<file path="config.mk">
export PLATFORM = asap7
export DESIGN_NAME = useq_mbox_flat
export DESIGN_NICKNAME = d
export VERILOG_FILES = /design/src/rtl/useq_mbox_if.sv /design/src/rtl/useq_mbox.sv /design/src/flat_wrapper.sv
export SDC_FILE = /design/constraint.sdc
export NUM_CORES = 1
export LEC_CHECK = 0
export BUFFER_PORTS_ARGS = -buffer_cell BUFx2_ASAP7_75t_R
export CAP_MARGIN = 0
export CORE_AREA = 1.5 1.5 18.4 20.3
export CORNER = BC
export CTS_CLUSTER_SIZE = 16
export DETAILED_ROUTE_END_ITERATION = 16
export DIE_AREA = 0 0 19.9 21.8
export PLACE_DENSITY = 0.87
export SYNTH_ARGS = -nofsm -noshare
export SYNTH_HDL_FRONTEND = slang
export SYNTH_SLANG_ARGS = --single-unit
export TNS_END_PERCENT = 50
</file>
<file path="constraint.sdc">
# times in ps, capacitances in fF
create_clock -name clk -period 460 [get_ports clk]
set_input_delay 23 -clock clk [delete_from_list [all_inputs] [get_ports clk]]
set_output_delay 23 -clock clk [all_outputs]
set_load 2 [all_outputs]
</file>
<file path="src/rtl/useq_mbox_if.sv">
// Host/sequencer mailbox bus.
//   master : drives host_wr/host_wdata/host_rd, seq_wr/seq_wdata/seq_rd, clr_err;
//            observes read data, valids, flags, counts, irqs and err.
//   slave  : the mailbox itself (mirror of master).
interface useq_mbox_if #(
  parameter int unsigned DATA_W = 8,
  parameter int unsigned DEPTH  = 16
);
  localparam int unsigned CW = $clog2(DEPTH + 1);

  // host side
  logic              host_wr;
  logic [DATA_W-1:0] host_wdata;
  logic              host_rd;
  logic [DATA_W-1:0] host_rdata;
  logic              host_rvld;
  logic              host_full;
  logic              host_empty;
  logic              host_irq;

  // sequencer side
  logic              seq_wr;
  logic [DATA_W-1:0] seq_wdata;
  logic              seq_rd;
  logic [DATA_W-1:0] seq_rdata;
  logic              seq_rvld;
  logic              seq_full;
  logic              seq_empty;
  logic              seq_irq;

  // status
  logic [CW-1:0]     h2s_count;
  logic [CW-1:0]     s2h_count;
  logic [3:0]        err;
  logic              clr_err;

  modport master (
    output host_wr, host_wdata, host_rd,
    output seq_wr, seq_wdata, seq_rd,
    output clr_err,
    input  host_rdata, host_rvld, host_full, host_empty, host_irq,
    input  seq_rdata, seq_rvld, seq_full, seq_empty, seq_irq,
    input  h2s_count, s2h_count, err
  );

  modport slave (
    input  host_wr, host_wdata, host_rd,
    input  seq_wr, seq_wdata, seq_rd,
    input  clr_err,
    output host_rdata, host_rvld, host_full, host_empty, host_irq,
    output seq_rdata, seq_rvld, seq_full, seq_empty, seq_irq,
    output h2s_count, s2h_count, err
  );
endinterface

</file>
<file path="src/rtl/useq_mbox.sv">
// Bidirectional host <-> sequencer mailbox built from two independent FIFOs.
//   useq_mbox_fifo : one count-based FIFO with registered read data/valid,
//                    registered full/empty and per-cycle reject strobes.
//   useq_mbox      : top; ports clk, rst_n (synchronous, active-low) and the
//                    useq_mbox_if slave modport. H2S is written by the host and
//                    read by the sequencer, S2H the reverse. Adds sticky error
//                    flags {s2h_ovf, s2h_unf, h2s_ovf, h2s_unf} and both irqs.

// Single-clock FIFO; full/empty derive from the occupancy count only.
module useq_mbox_fifo #(
  parameter int unsigned DATA_W = 8,
  parameter int unsigned DEPTH  = 16,
  parameter int unsigned CW     = $clog2(DEPTH + 1)
) (
  input  logic              clk,
  input  logic              rst_n,
  input  logic              i_wr,
  input  logic [DATA_W-1:0] i_wdata,
  input  logic              i_rd,
  output logic [DATA_W-1:0] o_rdata,
  output logic              o_rvld,
  output logic              o_full,
  output logic              o_empty,
  output logic [CW-1:0]     o_count,
  output logic [CW-1:0]     o_count_nxt_c,
  output logic              o_ovf_c,
  output logic              o_unf_c
);
  localparam int unsigned AW = $clog2(DEPTH);

  logic [DATA_W-1:0] r_mem [DEPTH];
  logic [AW-1:0]     r_wptr;
  logic [AW-1:0]     r_rptr;
  logic [CW-1:0]     r_count;
  logic              r_full;
  logic              r_empty;
  logic              r_rvld;
  logic [DATA_W-1:0] r_rdata;

  logic              w_wr_acc;
  logic              w_rd_acc;
  logic [CW-1:0]     w_count_nxt;

  // Acceptance looks at registered flags only: a same-cycle read never frees
  // space for a write, and a same-cycle write never feeds a read.
  always_comb begin
    w_wr_acc    = i_wr & ~r_full;
    w_rd_acc    = i_rd & ~r_empty;
    w_count_nxt = r_count + CW'(w_wr_acc) - CW'(w_rd_acc);
  end

  // Pointers, count, flags and read port.
  always_ff @(posedge clk) begin
    if (!rst_n) begin
      r_wptr  <= '0;
      r_rptr  <= '0;
      r_count <= '0;
      r_full  <= 1'b0;
      r_empty <= 1'b1;
      r_rvld  <= 1'b0;
      r_rdata <= '0;
    end else begin
      if (w_wr_acc) begin
        r_wptr <= r_wptr + AW'(1);
      end
      if (w_rd_acc) begin
        r_rptr  <= r_rptr + AW'(1);
        r_rdata <= r_mem[r_rptr];
      end
      r_rvld  <= w_rd_acc;
      r_count <= w_count_nxt;
      r_full  <= (w_count_nxt == CW'(DEPTH));
      r_empty <= (w_count_nxt == '0);
    end
  end

  // Storage array, not reset.
  always_ff @(posedge clk) begin
    if (rst_n && w_wr_acc) begin
      r_mem[r_wptr] <= i_wdata;
    end
  end

  assign o_rdata       = r_rdata;
  assign o_rvld        = r_rvld;
  assign o_full        = r_full;
  assign o_empty       = r_empty;
  assign o_count       = r_count;
  assign o_count_nxt_c = w_count_nxt;
  assign o_ovf_c       = i_wr & r_full;
  assign o_unf_c       = i_rd & r_empty;
endmodule

module useq_mbox #(
  parameter int unsigned DATA_W    = 8,
  parameter int unsigned DEPTH     = 16,
  parameter int unsigned IRQ_LEVEL = 1
) (
  input  logic     clk,
  input  logic     rst_n,
  useq_mbox_if.slave mbox
);
  localparam int unsigned CW = $clog2(DEPTH + 1);

  // Elaboration-time parameter guards.
  if (DEPTH < 2 || (DEPTH & (DEPTH - 1)) != 0) begin : g_bad_depth
    $error("useq_mbox: DEPTH must be a power of two >= 2");
  end
  if (IRQ_LEVEL < 1 || IRQ_LEVEL > DEPTH) begin : g_bad_irq_level
    $error("useq_mbox: IRQ_LEVEL must be in 1..DEPTH");
  end

  logic [CW-1:0] w_h2s_count;
  logic [CW-1:0] w_h2s_count_nxt;
  logic [CW-1:0] w_s2h_count;
  logic [CW-1:0] w_s2h_count_nxt;
  logic          w_h2s_ovf;
  logic          w_h2s_unf;
  logic          w_s2h_ovf;
  logic          w_s2h_unf;
  logic [3:0]    w_err_new;

  logic          r_seq_irq;
  logic          r_host_irq;
  logic [3:0]    r_err;

  // Host -> sequencer FIFO.
  useq_mbox_fifo #(
    .DATA_W (DATA_W),
    .DEPTH  (DEPTH),
    .CW     (CW)
  ) u_h2s (
    .clk           (clk),
    .rst_n         (rst_n),
    .i_wr          (mbox.host_wr),
    .i_wdata       (mbox.host_wdata),
    .i_rd          (mbox.seq_rd),
    .o_rdata       (mbox.seq_rdata),
    .o_rvld        (mbox.seq_rvld),
    .o_full        (mbox.host_full),
    .o_empty       (mbox.seq_empty),
    .o_count       (w_h2s_count),
    .o_count_nxt_c (w_h2s_count_nxt),
    .o_ovf_c       (w_h2s_ovf),
    .o_unf_c       (w_h2s_unf)
  );

  // Sequencer -> host FIFO.
  useq_mbox_fifo #(
    .DATA_W (DATA_W),
    .DEPTH  (DEPTH),
    .CW     (CW)
  ) u_s2h (
    .clk           (clk),
    .rst_n         (rst_n),
    .i_wr          (mbox.seq_wr),
    .i_wdata       (mbox.seq_wdata),
    .i_rd          (mbox.host_rd),
    .o_rdata       (mbox.host_rdata),
    .o_rvld        (mbox.host_rvld),
    .o_full        (mbox.seq_full),
    .o_empty       (mbox.host_empty),
    .o_count       (w_s2h_count),
    .o_count_nxt_c (w_s2h_count_nxt),
    .o_ovf_c       (w_s2h_ovf),
    .o_unf_c       (w_s2h_unf)
  );

  assign w_err_new = {w_s2h_ovf, w_s2h_unf, w_h2s_ovf, w_h2s_unf};

  // Interrupts and sticky errors; clr_err only drops the held bits, so an
  // error raised in the clearing cycle still lands.
  always_ff @(posedge clk) begin
    if (!rst_n) begin
      r_seq_irq  <= 1'b0;
      r_host_irq <= 1'b0;
      r_err      <= '0;
    end else begin
      r_seq_irq  <= (w_h2s_count == '0) && (w_h2s_count_nxt != '0);
      r_host_irq <= (w_s2h_count_nxt >= CW'(IRQ_LEVEL));
      r_err      <= (mbox.clr_err ? 4'b0000 : r_err) | w_err_new;
    end
  end

  assign mbox.h2s_count = w_h2s_count;
  assign mbox.s2h_count = w_s2h_count;
  assign mbox.seq_irq   = r_seq_irq;
  assign mbox.host_irq  = r_host_irq;
  assign mbox.err       = r_err;
endmodule

</file>
<file path="src/flat_wrapper.sv">
// flat-port wrapper written by rule: the top's interface ports become plain ports
module useq_mbox_flat 
#(
  parameter int unsigned DATA_W    = 8,
  parameter int unsigned DEPTH     = 16,
  parameter int unsigned IRQ_LEVEL = 1
)
  (clk, rst_n, mbox_host_wr, mbox_host_wdata, mbox_host_rd, mbox_seq_wr, mbox_seq_wdata, mbox_seq_rd, mbox_clr_err, mbox_host_rdata, mbox_host_rvld, mbox_host_full, mbox_host_empty, mbox_host_irq, mbox_seq_rdata, mbox_seq_rvld, mbox_seq_full, mbox_seq_empty, mbox_seq_irq, mbox_h2s_count, mbox_s2h_count, mbox_err);
  useq_mbox_if #(.DATA_W(DATA_W), .DEPTH(DEPTH)) mbox_i ();
  input  logic clk;
  input  logic rst_n;
  input wire logic [$bits(mbox_i.host_wr)-1:0] mbox_host_wr;
  input wire logic [$bits(mbox_i.host_wdata)-1:0] mbox_host_wdata;
  input wire logic [$bits(mbox_i.host_rd)-1:0] mbox_host_rd;
  input wire logic [$bits(mbox_i.seq_wr)-1:0] mbox_seq_wr;
  input wire logic [$bits(mbox_i.seq_wdata)-1:0] mbox_seq_wdata;
  input wire logic [$bits(mbox_i.seq_rd)-1:0] mbox_seq_rd;
  input wire logic [$bits(mbox_i.clr_err)-1:0] mbox_clr_err;
  output wire logic [$bits(mbox_i.host_rdata)-1:0] mbox_host_rdata;
  output wire logic [$bits(mbox_i.host_rvld)-1:0] mbox_host_rvld;
  output wire logic [$bits(mbox_i.host_full)-1:0] mbox_host_full;
  output wire logic [$bits(mbox_i.host_empty)-1:0] mbox_host_empty;
  output wire logic [$bits(mbox_i.host_irq)-1:0] mbox_host_irq;
  output wire logic [$bits(mbox_i.seq_rdata)-1:0] mbox_seq_rdata;
  output wire logic [$bits(mbox_i.seq_rvld)-1:0] mbox_seq_rvld;
  output wire logic [$bits(mbox_i.seq_full)-1:0] mbox_seq_full;
  output wire logic [$bits(mbox_i.seq_empty)-1:0] mbox_seq_empty;
  output wire logic [$bits(mbox_i.seq_irq)-1:0] mbox_seq_irq;
  output wire logic [$bits(mbox_i.h2s_count)-1:0] mbox_h2s_count;
  output wire logic [$bits(mbox_i.s2h_count)-1:0] mbox_s2h_count;
  output wire logic [$bits(mbox_i.err)-1:0] mbox_err;
  assign mbox_i.host_wr = mbox_host_wr;
  assign mbox_i.host_wdata = mbox_host_wdata;
  assign mbox_i.host_rd = mbox_host_rd;
  assign mbox_i.seq_wr = mbox_seq_wr;
  assign mbox_i.seq_wdata = mbox_seq_wdata;
  assign mbox_i.seq_rd = mbox_seq_rd;
  assign mbox_i.clr_err = mbox_clr_err;
  assign mbox_host_rdata = mbox_i.host_rdata;
  assign mbox_host_rvld = mbox_i.host_rvld;
  assign mbox_host_full = mbox_i.host_full;
  assign mbox_host_empty = mbox_i.host_empty;
  assign mbox_host_irq = mbox_i.host_irq;
  assign mbox_seq_rdata = mbox_i.seq_rdata;
  assign mbox_seq_rvld = mbox_i.seq_rvld;
  assign mbox_seq_full = mbox_i.seq_full;
  assign mbox_seq_empty = mbox_i.seq_empty;
  assign mbox_seq_irq = mbox_i.seq_irq;
  assign mbox_h2s_count = mbox_i.h2s_count;
  assign mbox_s2h_count = mbox_i.s2h_count;
  assign mbox_err = mbox_i.err;
  useq_mbox #(.DATA_W(DATA_W), .DEPTH(DEPTH), .IRQ_LEVEL(IRQ_LEVEL)) u_core (.clk(clk), .rst_n(rst_n), .mbox(mbox_i));
endmodule
</file>
Word level (Yosys, flattened, before mapping)
Memories as Yosys holds them, arrays and structs flattened. A register that Yosys moved wholly into a read port is not among the register bits. Index checks and enable logic that the tools add are counted.

Input port bits: 23. Memories: 2. Register bits: 38. Output and inout port bits: 38. Bits in writable memories: 256.

Memory list: u_core.u_h2s.r_mem (words 16, bits a word 8, read ports 1, clocked after Yosys merged registers in 1, wr ports 1, RTL line useq_mbox.sv:31) `logic [DATA_W-1:0] r_mem [DEPTH];`; u_core.u_s2h.r_mem (words 16, bits a word 8, read ports 1, clocked after Yosys merged registers in 1, wr ports 1, RTL line useq_mbox.sv:31).

Reduce and logical (&&, ||, !) cells: 9. Equality and inequality tests: 2. Bitwise logic cells: 13. Mux-type cells: 5. Order comparisons: 1. $add $sub $neg: 8.

Operator list (count): $add A4 B1 Y4 const B (4); $logic_not A5 Y1 (3); $add A5 B1 Y5 (2); $eq A5 B5 Y1 const B (2); $sub A5 B1 Y5 (2); $and A1 B1 Y1 (8); $ge A5 B1 Y1 const B (1); $reduce_bool A5 Y1 (1); $mux W1 (4); $mux W4 (1); $not A1 Y1 (4); $or A4 B4 Y4 (1); $logic_and A1 B1 Y1 (3); $logic_not A1 Y1 (2).

Longest topological paths before layout
Gate-level depths: netlist (run 1).

Depth in word-level cells: 6. Mapped depth: 10. Depth with buffers taken out: 10.

Modules after synthesis
From an unflattened synthesis (run 1), not the netlist that was laid out.

Cells, all modules: 1605. Area, all modules: 212.678 um^2.

By module, submodules not included: useq_mbox_fifo (sequential area each 44.323 um^2, cells an instance 789, area each 104.641 um^2, instances 2); useq_mbox (sequential area each 1.750 um^2, cells an instance 27, area each 3.397 um^2, instances 1).

Worst setup path before layout (run 1)
No wires, ideal clock.

Kind: register to register. From: register u_core.u_h2s.r_full (netlist: u_core.u_h2s.o_full). To: register u_core.u_h2s.r_full (netlist: u_core.u_h2s.o_full). Path slack: 197.1 ps. Path buffers: 0. Data required time: 444.9 ps. Arrival: 247.9 ps. Library setup time: 15.1 ps. Stages on the path, launching flop included: 11. Cells stage by stage: DFFHQNx1 > NAND2x1 > XNOR2x2 > NOR2x1 > FAx1 > NOR2x1 > AOI22x1 > XNOR2x2 > NAND2x1 > INVx1 > AND2x2.

Cells in the longest elaborated chain, start to end: 5.

Ends and longest elaborated chain: start, declared (RTL line useq_mbox.sv:35) `logic r_full;`; start signal, assigned (RTL line useq_mbox.sv:72) `r_full <= (w_count_nxt == CW'(DEPTH));`; $not A1 Y1 (RTL line useq_mbox.sv:47) `w_wr_acc = i_wr & ~r_full;`; $and A1 B1 Y1 (RTL line useq_mbox.sv:47); $add A5 B1 Y5 (RTL line useq_mbox.sv:49) `w_count_nxt = r_count + CW'(w_wr_acc) - CW'(w_rd_acc);`; $sub A5 B1 Y5 (RTL line useq_mbox.sv:49); $eq A5 B5 Y1 (RTL line useq_mbox.sv:72).

No other way between the ends. A chain may end at the register's enable or synchronous reset.

Final worst setup path (run 1)
From: register u_core.u_s2h.r_empty (netlist: u_core.u_s2h.o_empty). To: register u_core.u_s2h.r_full (netlist: u_core.u_s2h.o_full).

Cells in the longest elaborated chain, start to end: 4.

Ends and longest elaborated chain: start, declared (RTL line useq_mbox.sv:36) `logic r_empty;`; start signal, assigned (RTL line useq_mbox.sv:73) `r_empty <= (w_count_nxt == '0);`; $not A1 Y1 (RTL line useq_mbox.sv:48) `w_rd_acc = i_rd & ~r_empty;`; $and A1 B1 Y1 (RTL line useq_mbox.sv:48); $sub A5 B1 Y5 (RTL line useq_mbox.sv:49); $eq A5 B5 Y1 (RTL line useq_mbox.sv:72); end signal, assigned (RTL line useq_mbox.sv:72); end, declared (RTL line useq_mbox.sv:35).

No other way between the ends.

==> metrics.txt, run 1 <==
run status complete, no violations; dominant cell type by area after synthesis DFFHQNx1_ASAP7_75t_R; Detailed Place HPWL between 2000 and 3000 µm; hold path start mbox_host_wdata[3]; Die Span Y around 22 µm; f_max about 3400 MHz; M4 routed WL 364 µm; drt drc 0; RR Startpoint u_core.u_s2h.o_empty; vias per cell roughly 7.7; most frequent cell after synthesis DFFHQNx1_ASAP7_75t_R; overall overflow remaining after global route 0; per-cell routed wire length about 2.2 µm; delay contributed by the slowest stage of the critical path roughly 47 ps; synthesized area divided by synthesized cell count between 0.1 and 0.15 µm²; overall die area between 400 and 500 µm²; area taken by multi-input logic gates 103 µm²; Syn Nets 1613; warnings from Yosys 1; Setup Total Neg Slack 0 ps; root buf cell BUFx4_ASAP7_75t_R; die span in x 19.9 µm; non-filler cells, final between 1500 and 2000; number of synthesized register bits 310; commonest cells in the netlist 310 x DFFHQNx1_ASAP7_75t_R, 207 x AO21x1_ASAP7_75t_R, 202 x NAND2x1_ASAP7_75t_R; total power divided by cell area 14900 nW/µm²; DRT antenna net count 0; RSZ-0062 raised after global routing false; crit path launch type flip-flop; Clock Skews around 5.3 ps; vias in the first global route 12405; count of port buffers added during placement 60; maximum number of pins on one net before global-route repair 83; area growth from synthesis to layout 5.10%; Hold Path Class in -> reg; Max Fanout on Critical Path 14; router iterations before antenna repair 4; Reg2Reg Depth 9; total wirelength of the detailed-routed design 3980 µm; instance area after placement 206 µm²; final-report hold violation count 0; buffers from clock root to sink, at most 3; top post-synthesis cells by area DFFHQNx1_ASAP7_75t_R 44%, AO21x1_ASAP7_75t_R 8.7%, NAND2x1_ASAP7_75t_R 8.5%; Endpoint, Worst Hold u_core.u_h2s.r_mem[2][3]; CTS H-tree depth 2; net total in the final layout 1644; number of setup violations in the final report 0; clock sink total 310; asr flop ratio synth 0%; Core Area 314 µm²; max-cap violations 0; Worst Tran Pin Value 211 ps; weighted congestion reported at the end of routability-driven placement between 0.5 and 0.6; critical path start-end classification reg -> reg; maximum ir drop on the vdd rail between 4000 and 5000 µV; share of synthesized area occupied by flip-flops and latches 43.6%; Distinct cells, synth 35; crit path DAT ~350 ps; slowest library cell on the worst path DFFHQNx1_ASAP7_75t_R; prevailing post-synth register cell DFFHQNx1_ASAP7_75t_R; proportion of layout cells with a drive suffix above 1 32.9%; WHS Path Cells 3; most prevalent standard cell on the critical path XNOR2x2_ASAP7_75t_R; Initial DRC Count 377; overall power after layout roughly 3.3 mW; final instance area 218 µm²; DRT M2 WL 1380 µm; fraction of post-synthesis cell area in the top cell type by area 43.6%; wire length of the first global-routing pass 6280 µm; Inserted Diodes 0; Post-Route Hold Slack 1.84 ps; critical path data required time 519 ps; total of fill cells in the finished design 1501; reg-to-reg setup timing slack 167 ps; count of boundary I/O pins 61; initial core utilization 66.1%; post-route fraction of the period consumed by the critical path 63.6%; register area 90.4 µm²; endpoint of the worst-slack reg-to-reg timing path u_core.u_s2h.o_full; pins over their slew limit 0; CTS-repair resized insts 0; TritonCTS buffer count 36; Reg clk slew, reported paths approximately 12 ps; WL M3 2090 µm; source-to-sink clock delay at the later pin of the worst-skew pair between 70 and 80 ps; TritonCTS clock tree done; Std-Cell Rows 69; placed cells 1669; post-synth design cell area 207 µm²; ordered list of cells on the worst path NAND2x1, XNOR2x2, OR2x2, FAx1, XNOR2x2, XNOR2x2, NOR2x1, AND4x1, AND2x2; max_slew headroom 34.2%; vias post-DR ~14000; Worst Setup End Kind flip-flop; number of standard cells after synthesis around 1600; GRT Overall Usage a little over a tenth; shortest clock period the worst path allows after layout a little under 300 ps; Leak 143 nW
-- repair_timing --
action / in CTS / in global routing
setup buffers: 0 / 0
endpoints found under the setup margin: 0 / 0
hold buffers: 50 / 0
hold endpoints to repair: 264 / 0
-- registers in the layout, summed over array words and instances (netlist names), 4 cells and up --
signal                count
u_core.u_h2s.o_count      5
u_core.u_h2s.r_mem      128
u_core.u_s2h.r_wptr       4
u_core.u_s2h.o_count      5
u_core.u_s2h.o_rdata      8
u_core.u_s2h.r_mem      128
u_core.u_h2s.o_rdata      8
u_core.u_s2h.r_rptr       4
u_core.mbox.err           4
u_core.u_h2s.r_wptr       4
u_core.u_h2s.r_rptr       4
-- placed cells by master (no fill, tap or decap), types with 2 or more instances in the layout --
| cell type | netlist | layout |
|---|---|---|
| OA21x2_ASAP7_75t_R | 165 | 165 |
| AND3x1_ASAP7_75t_R | 44 | 44 |
| OR2x2_ASAP7_75t_R | 13 | 13 |
| OR3x1_ASAP7_75t_R | 39 | 39 |
| AOI21x1_ASAP7_75t_R | 3 | 3 |
| AND4x1_ASAP7_75t_R | 7 | 7 |
| AO21x1_ASAP7_75t_R | 207 | 207 |
| INVx1_ASAP7_75t_R | 93 | 93 |
| OR4x1_ASAP7_75t_R | 6 | 6 |
| NOR3x1_ASAP7_75t_R | 2 | 2 |
| INVx2_ASAP7_75t_R | 3 | 3 |
| NOR2x1_ASAP7_75t_R | 109 | 109 |
| AOI22x1_ASAP7_75t_R | 18 | 18 |
| DFFHQNx1_ASAP7_75t_R | 310 | 308 |
| BUFx2_ASAP7_75t_R | 77 | 123 |
| AND2x2_ASAP7_75t_R | 129 | 129 |
| BUFx8_ASAP7_75t_R | 0 | 32 |
| AO22x1_ASAP7_75t_R | 19 | 19 |
| BUFx4_ASAP7_75t_R | 0 | 5 |
| OA211x2_ASAP7_75t_R | 32 | 32 |
| OAI21x1_ASAP7_75t_R | 4 | 4 |
| NAND3x1_ASAP7_75t_R | 5 | 5 |
| BUFx3_ASAP7_75t_R | 32 | 5 |
| NAND2x1_ASAP7_75t_R | 202 | 202 |
| AO221x1_ASAP7_75t_R | 16 | 16 |
| AOI211x1_ASAP7_75t_R | 2 | 2 |
| OR5x1_ASAP7_75t_R | 3 | 3 |
| BUFx4f_ASAP7_75t_R | 5 | 8 |
| FAx1_ASAP7_75t_R | 2 | 2 |
| AND5x1_ASAP7_75t_R | 3 | 3 |
| OAI22x1_ASAP7_75t_R | 8 | 8 |
| XNOR2x2_ASAP7_75t_R | 18 | 18 |
| DFFHQNx2_ASAP7_75t_R | 0 | 2 |
-- cells by family after synthesis --
kind of cell    count (synthesis)  synth area share (%)
compound gates                475                  23.4
xor+xnor                       18                  1.39
fa+ha+maj                       2                 0.197
buf+inv                       219                  6.99
flops                         310                  43.6
simple gates                  564                  24.4
-- area by class of cell --
cell class                      count  share of cell area, %
Multi-Input combinational cell   1059                   47.0
Sequential cell                   310                   41.5
Timing Repair Buffer              115                   3.88
Clock buffer                       59                   3.77
Inverter                           97                   1.99
Tap cell                          138                   1.85
-- worst max path at each step --
stage	startpoint	end	slack, ps	depth (start not counted)
2_1_floorplan	u_core.u_h2s.o_full	u_core.u_h2s.o_full	197	10
3_3_place_gp	u_core.u_s2h.o_empty	u_core.u_s2h.o_full	171	9
3_5_place_dp	u_core.u_s2h.o_empty	u_core.u_s2h.o_full	166	9
4_1_cts	u_core.u_s2h.o_empty	u_core.u_s2h.o_full	169	9
5_1_grt	u_core.u_s2h.o_empty	u_core.u_s2h.o_full	160	9
6_report	u_core.u_s2h.o_empty	u_core.u_s2h.o_full	167	9
-- routing by layer --
| metal | global-route usage (%) | share of wire (%) |
|---|---|---|
| M3 | 24.4 | 53 |
| M4 | 2.16 | 9.2 |
| M7 | 0 | 0 |
| M2 | 23.8 | 35 |
| M6 | 0 | 0 |
| M5 | 2.68 | 3.4 |
-- critical path, delay by kind of cell, from the launching register on --
kind,cells,cell delay (ps)
and+or+nand+nor,5,119
xor gates and xnor gates,3,91
DFF,1,47
adders and majority gates,1,25
-- power breakdown --
part	internal [mW]	leakage [nW]	switching [mW]
Clock	0.430	6.74	0.352
Combinational	0.549	92.9	0.438
Sequential	1.33	43.6	0.155
-- per-stage QoR --
stage               setup slack [ps]  utilization, %
detailed placement               166            65.7
CTS                              169            69.5
global placement                 171            65.7
global route                     160            69.5
floorplan                        197               -
finish                           167            69.5
Power figures use the tool's default switching activity.
==> run 2, diff against run 1 <==
Settings changed: CORE_AREA 1.5 1.5 18.4 20.3 to 1.5 1.5 19.1 21, DIE_AREA 0 0 19.9 21.8 to 0 0 20.6 22.5, PLACE_DENSITY 0.87 to 0.81.
Clock period 460 ps to 277 ps, I/O delays scaled along.
==> run 2 against run 1 <==
Sequential share of layout area decreased by 0.64 points. Combinational power grew 72%. Final area rose by 1.6%. Flip-flop and latch count did not move. Critical path type unchanged. Critical endpoint is now u_core.u_h2s.o_full.
==> metrics.txt, run 2 (synthesis results as in run 1) <==
net total in the final layout 1678; setup bufs post-CTS 0; Worst Tran Pin Value roughly 130 ps; final-report hold violation count 0; Clock power frac around a quarter; Die Span Y 22.5 µm; Inserted Diodes 0; pins over their slew limit 0; minimum setup slack after placement about 15 ps; Post-Route Hold Slack 3.13 ps; maximum ir drop on the vdd rail 7010 µV; DRT antenna net count 0; crit path launch type flip-flop; count of port buffers added during placement 60; overall overflow remaining after global route 0; registers with the highest flip-flop counts u_core.u_h2s.r_mem x128, u_core.u_s2h.r_mem x128; vias in the first global route roughly 13000; launching instance or port of the critical path u_core.u_h2s.o_full; top cell family by delay on the critical path simple AND/OR/NAND/NOR gates; non-filler cells, final approximately 1800; endpoint of the worst-slack reg-to-reg timing path u_core.u_h2s.o_full; area growth from synthesis to layout 6.75%; delay contributed by the slowest stage of the critical path 41 ps; Max Fanout on Critical Path 6; Std-Cell Rows 71; router iterations before antenna repair 4; buffers from clock root to sink, at most 3; f_max around 3800 MHz; source-to-sink clock delay at the later pin of the worst-skew pair between 70 and 80 ps; total power divided by cell area about 25000 nW/µm²; Detailed Place HPWL 2590 µm; CTS-repair resized insts 0; per-cell routed wire length between 2 and 2.5 µm; number of setup violations in the final report 0; critical path data required time 345 ps; Int Power roughly 4 mW; proportion of layout cells with a drive suffix above 1 34.3%; overall power after layout 5.51 mW; Reg clk slew, reported paths 13 ps; post-route fraction of the period consumed by the critical path 94.0%; critical path start-end classification reg -> reg; placed cells 1688; TritonCTS clock tree done; instance area after placement 208 µm²; count of boundary I/O pins about 60; root buf cell BUFx4_ASAP7_75t_R; Initial DRC Count 230; total of fill cells in the finished design 1700; Worst Setup End Kind flip-flop; RR Startpoint u_core.u_h2s.o_full; max_slew headroom 59.1%; Buf/Inv on CP 1; Reg2Reg Depth 10; power share of the combinational group 30.8%; TritonCTS buffer count 36; PnR worst setup slack 16.7 ps; reg-to-reg setup timing slack roughly 17 ps; drt drc 0; Worst setup endpoint u_core.u_h2s.o_full; most frequent cells in the layout 308 x DFFHQNx1_ASAP7_75t_R, 207 x AO21x1_ASAP7_75t_R, 202 x NAND2x1_ASAP7_75t_R; Critical Path Stages 10; vias post-DR 13760; die span in x 20.6 µm; most frequent standard cell in the layout excluding fill and tap cells DFFHQNx1_ASAP7_75t_R; Setup Total Neg Slack 0 ps; crit path DAT approximately 330 ps; switching pwr roughly 1.6 mW; Hold Path Class in -> reg; slowest library cell on the worst path FAx1_ASAP7_75t_R; wire length of the first global-routing pass between 6000 and 7000 µm; Core Area 336 µm²; ordered list of cells on the worst path NAND2x1, XNOR2x2, NOR2x1, FAx1, NOR2x1, AOI22x1, XNOR2x2, NAND2x1, INVx1, AND2x2; total wirelength of the detailed-routed design 4050 µm; shortest clock period the worst path allows after layout 260 ps; max-cap violations 0; final instance area about 220 µm²; utilization after layout 65.8%; overall die area roughly 460 µm²; clock sink total 310; Leak ~150 nW; run status complete, no violations; GRT Overall Usage 10.3%; initial core utilization between 60% and 70%; weighted congestion reported at the end of routability-driven placement 0.574; RSZ-0062 raised after global routing false; maximum number of pins on one net before global-route repair 83; vias per cell 7.57; CTS H-tree depth 2; switching part of the total power 28.9%; Clock Skews 4.38 ps; sequential group share of total power 44.5%
-- run 2: changes by cell type in the layout (fill, tap and decap cells not counted), sizes merged --
cell  before  now
INV       97   99
BUF      174  207
-- run 2: power by group through the flow --
stage	registers [mW]	clock network, mW	logic [mW]
floorplan	2.46	0	1.49
global placement	2.50	0	1.64
detailed placement	2.50	0	1.65
CTS	2.45	1.36	1.69
global route	2.47	1.42	1.76
finish	2.45	1.36	1.70
-- run 2: cell type report --
class                           count  area [µm²]  share of cell area [%]
Clock buffer                       58        8.53                    3.85
Clock inverter                      2       0.146                  0.0658
Tap cell                          142        4.14                    1.87
Sequential cell                   310        90.4                    40.8
Timing Repair Buffer              149        11.3                    5.12
Multi-Input combinational cell   1059         103                    46.3
Inverter                           97        4.33                    1.96
-- run 2: worst reg2reg max path, stage by stage (launching register included) --
cell and delay, ps:
DFFHQNx1_ASAP7_75t_R 40, NAND2x1_ASAP7_75t_R 26, XNOR2x2_ASAP7_75t_R 29, NOR2x1_ASAP7_75t_R 10
FAx1_ASAP7_75t_R 41, NOR2x1_ASAP7_75t_R 27, AOI22x1_ASAP7_75t_R 22, XNOR2x2_ASAP7_75t_R 29
NAND2x1_ASAP7_75t_R 10, INVx1_ASAP7_75t_R 10, AND2x2_ASAP7_75t_R 16
-- run 2: how the worst min path moves through the flow --
stage	from	end	cells after the start
after floorplan	mbox_host_rd	u_core.u_s2h.o_rvld	1
after global placement	mbox_host_rd	u_core.u_s2h.o_rvld	2
after detailed placement	mbox_host_rd	u_core.u_s2h.o_rvld	2
after CTS	mbox_seq_wdata[4]	u_core.u_s2h.r_mem[6][4]	4
after global routing	mbox_host_wdata[0]	u_core.u_h2s.r_mem[0][0]	4
final	mbox_seq_wdata[4]	u_core.u_s2h.r_mem[1][4]	4
-- run 2: routing by layer --
layer  vias to the layer above  GRT usage [%]  wire length [µm]
M7                           -              0                 0
M6                           0              0                 0
M5                           0           2.31               121
M4                         110           2.04               350
M3                         710           23.3              2120
M2                        7523           22.0              1460
M1                        5417              -                 -
-- run 2: what timing repair did --
action / CTS / global route
endpoints found under the hold margin: 286 / 3
hold buffers: 67 / 2
setup endpoints to repair: 0 / 0
==> run 3, diff against run 2 <==
Clock period 277 ps to 290 ps, I/O delays scaled along.
==> run 3 against run 2 <==
Setup slack better by 9.9 ps. Critical endpoint unchanged. Non-clock buffer count shrank 17. Critical path type unchanged. Largest cell class unchanged. Via count fell by 0.37%. First-iteration DRC count up 16%.
==> metrics.txt, run 3 (synthesis results as in run 1) <==
pins over their slew limit 0; instance area after placement between 200 and 250 µm²; root buf cell BUFx4_ASAP7_75t_R; total wirelength of the detailed-routed design 4010 µm; placed cells 1685; buffers from clock root to sink, at most 3; count of boundary I/O pins 61; clock sink total between 300 and 400; reg-to-reg setup timing slack 27 ps; switching part of the total power 28.8%; CTS-repair resized insts 0; Reg clk slew, reported paths between 10 and 15 ps; delay contributed by the slowest stage of the critical path 41 ps; overall power after layout 5.24 mW; max-cap violations 0; register area about 90 µm²; vias per cell 7.62; minimum setup slack after placement 25.7 ps; area taken by multi-input logic gates roughly 100 µm²; total power divided by cell area about 24000 nW/µm²; Clock Skews roughly 4.9 ps; overall die area 464 µm²; endpoint of the worst-slack reg-to-reg timing path u_core.u_h2s.o_full; area growth from synthesis to layout 6.10%; Worst setup endpoint u_core.u_h2s.o_full; Int Power 3.73 mW; Worst Setup End Kind flip-flop; Post-Route Hold Slack roughly 2.7 ps; final-report hold violation count 0; maximum number of pins on one net before global-route repair 83; Leak roughly 150 nW; Inserted Diodes 0; slowest library cell on the worst path FAx1_ASAP7_75t_R; Reg2Reg Depth 10; utilization after layout 65.4%; CTS H-tree depth 2; sequential group share of total power ~45%; initial core utilization 61.7%; crit path DAT approximately 330 ps; Initial DRC Count approximately 270; registers with the highest flip-flop counts u_core.u_h2s.r_mem x128, u_core.u_s2h.r_mem x128; net total in the final layout around 1700; weighted congestion reported at the end of routability-driven placement 0.591; critical path data required time 356 ps; Die Span Y 22.5 µm; router iterations before antenna repair 4; GRT Overall Usage between 10% and 20%; TritonCTS buffer count 35; total of fill cells in the finished design 1688; most frequent cells in the layout 308 x DFFHQNx1_ASAP7_75t_R, 207 x AO21x1_ASAP7_75t_R, 202 x NAND2x1_ASAP7_75t_R; per-cell routed wire length 2.23 µm; vias in the first global route 12422; non-filler cells, final 1800; DRT antenna net count 0; RR Startpoint u_core.u_h2s.o_full; ordered list of cells on the worst path NAND2x1, XNOR2x2, NOR2x1, FAx1, NOR2x1, AOI22x1, XNOR2x2, NAND2x1, INVx1, AND2x2; vias post-DR 13709; Max Fanout on Critical Path 6; crit path launch type flip-flop; launching instance or port of the critical path u_core.u_h2s.o_full; proportion of layout cells with a drive suffix above 1 33.7%; Setup Total Neg Slack 0 ps; switching pwr ~1.5 mW; final instance area 220 µm²; Core Area approximately 340 µm²; post-route fraction of the period consumed by the critical path around nine tenths; f_max approximately 3800 MHz; drt drc 0; PnR worst setup slack 26.6 ps; TritonCTS clock tree done; RSZ-0062 raised after global routing false; most frequent standard cell in the layout excluding fill and tap cells DFFHQNx1_ASAP7_75t_R; power share of the combinational group a little over 30%; Clock power frac approximately 25%; die span in x 20.6 µm; setup bufs post-CTS 0; Worst Tran Pin Value 183 ps; max_slew headroom between 40% and 50%; count of port buffers added during placement 60; Std-Cell Rows 71; Hold Path Class in -> reg; critical path start-end classification reg -> reg; source-to-sink clock delay at the later pin of the worst-skew pair 70 ps; shortest clock period the worst path allows after layout 263 ps; overall overflow remaining after global route 0; wire length of the first global-routing pass between 6000 and 7000 µm; Detailed Place HPWL about 2600 µm; maximum ir drop on the vdd rail 6630 µV; number of setup violations in the final report 0; run status complete, no violations
[run 3: power by group through the flow]
| stage | combinational, mW | clock, mW | sequential (mW) |
|---|---|---|---|
| 2_1_floorplan | 1.42 | 0 | 2.35 |
| 3_3_place_gp | 1.58 | 0 | 2.38 |
| 3_5_place_dp | 1.59 | 0 | 2.38 |
| 4_1_cts | 1.62 | 1.29 | 2.33 |
| 5_1_grt | 1.68 | 1.34 | 2.35 |
| 6_report | 1.62 | 1.29 | 2.33 |
[run 3: layout make-up]
cell class	count	area share, %
clock buffer	60	3.91
inverter	97	1.97
multi-input combinational	1059	46.6
sequential	310	41.1
tap	142	1.88
timing repair buffer	132	4.56
[run 3: worst min-delay path by stage]
| stage | cells after the start | slack, ps | end | start |
|---|---|---|---|---|
| after floorplan | 1 | 17 | u_core.u_s2h.o_rvld | mbox_host_rd |
| after global placement | 2 | 38 | u_core.u_s2h.o_rvld | mbox_host_rd |
| after detailed placement | 2 | 39 | u_core.u_s2h.o_rvld | mbox_host_rd |
| after CTS | 6 | 0.2 | u_core.mbox.err[2] | mbox_clr_err |
| after global routing | 5 | 0.4 | u_core.mbox.err[3] | mbox_seq_wr |
| final | 4 | 3 | u_core.u_h2s.r_mem[2][3] | mbox_host_wdata[3] |
[run 3: worst max-delay path: cells and delay by family, from the launching register on]
family,cells,cell delay [ps]
buf+inv,1,9
compound gates,1,22
xor+xnor,2,57
simple gates,5,89
flops,1,40
fa+ha+maj,1,41
[run 3: routing by layer]
layer  GRT usage (%)  routed length (µm)  up-vias
M7                 0                   0        -
M6                 0                   0        0
M4              1.85                 364      101
M2              22.2                1450     7432
M1                 -                   -     5383
M5              2.16                 109        0
M3              22.7                2090      793
[run 3: timing repair]
item,4_1_cts,5_1_grt
setup endpoints to repair,0,0
endpoints found under the hold margin,286,1
hold buffers,54,1
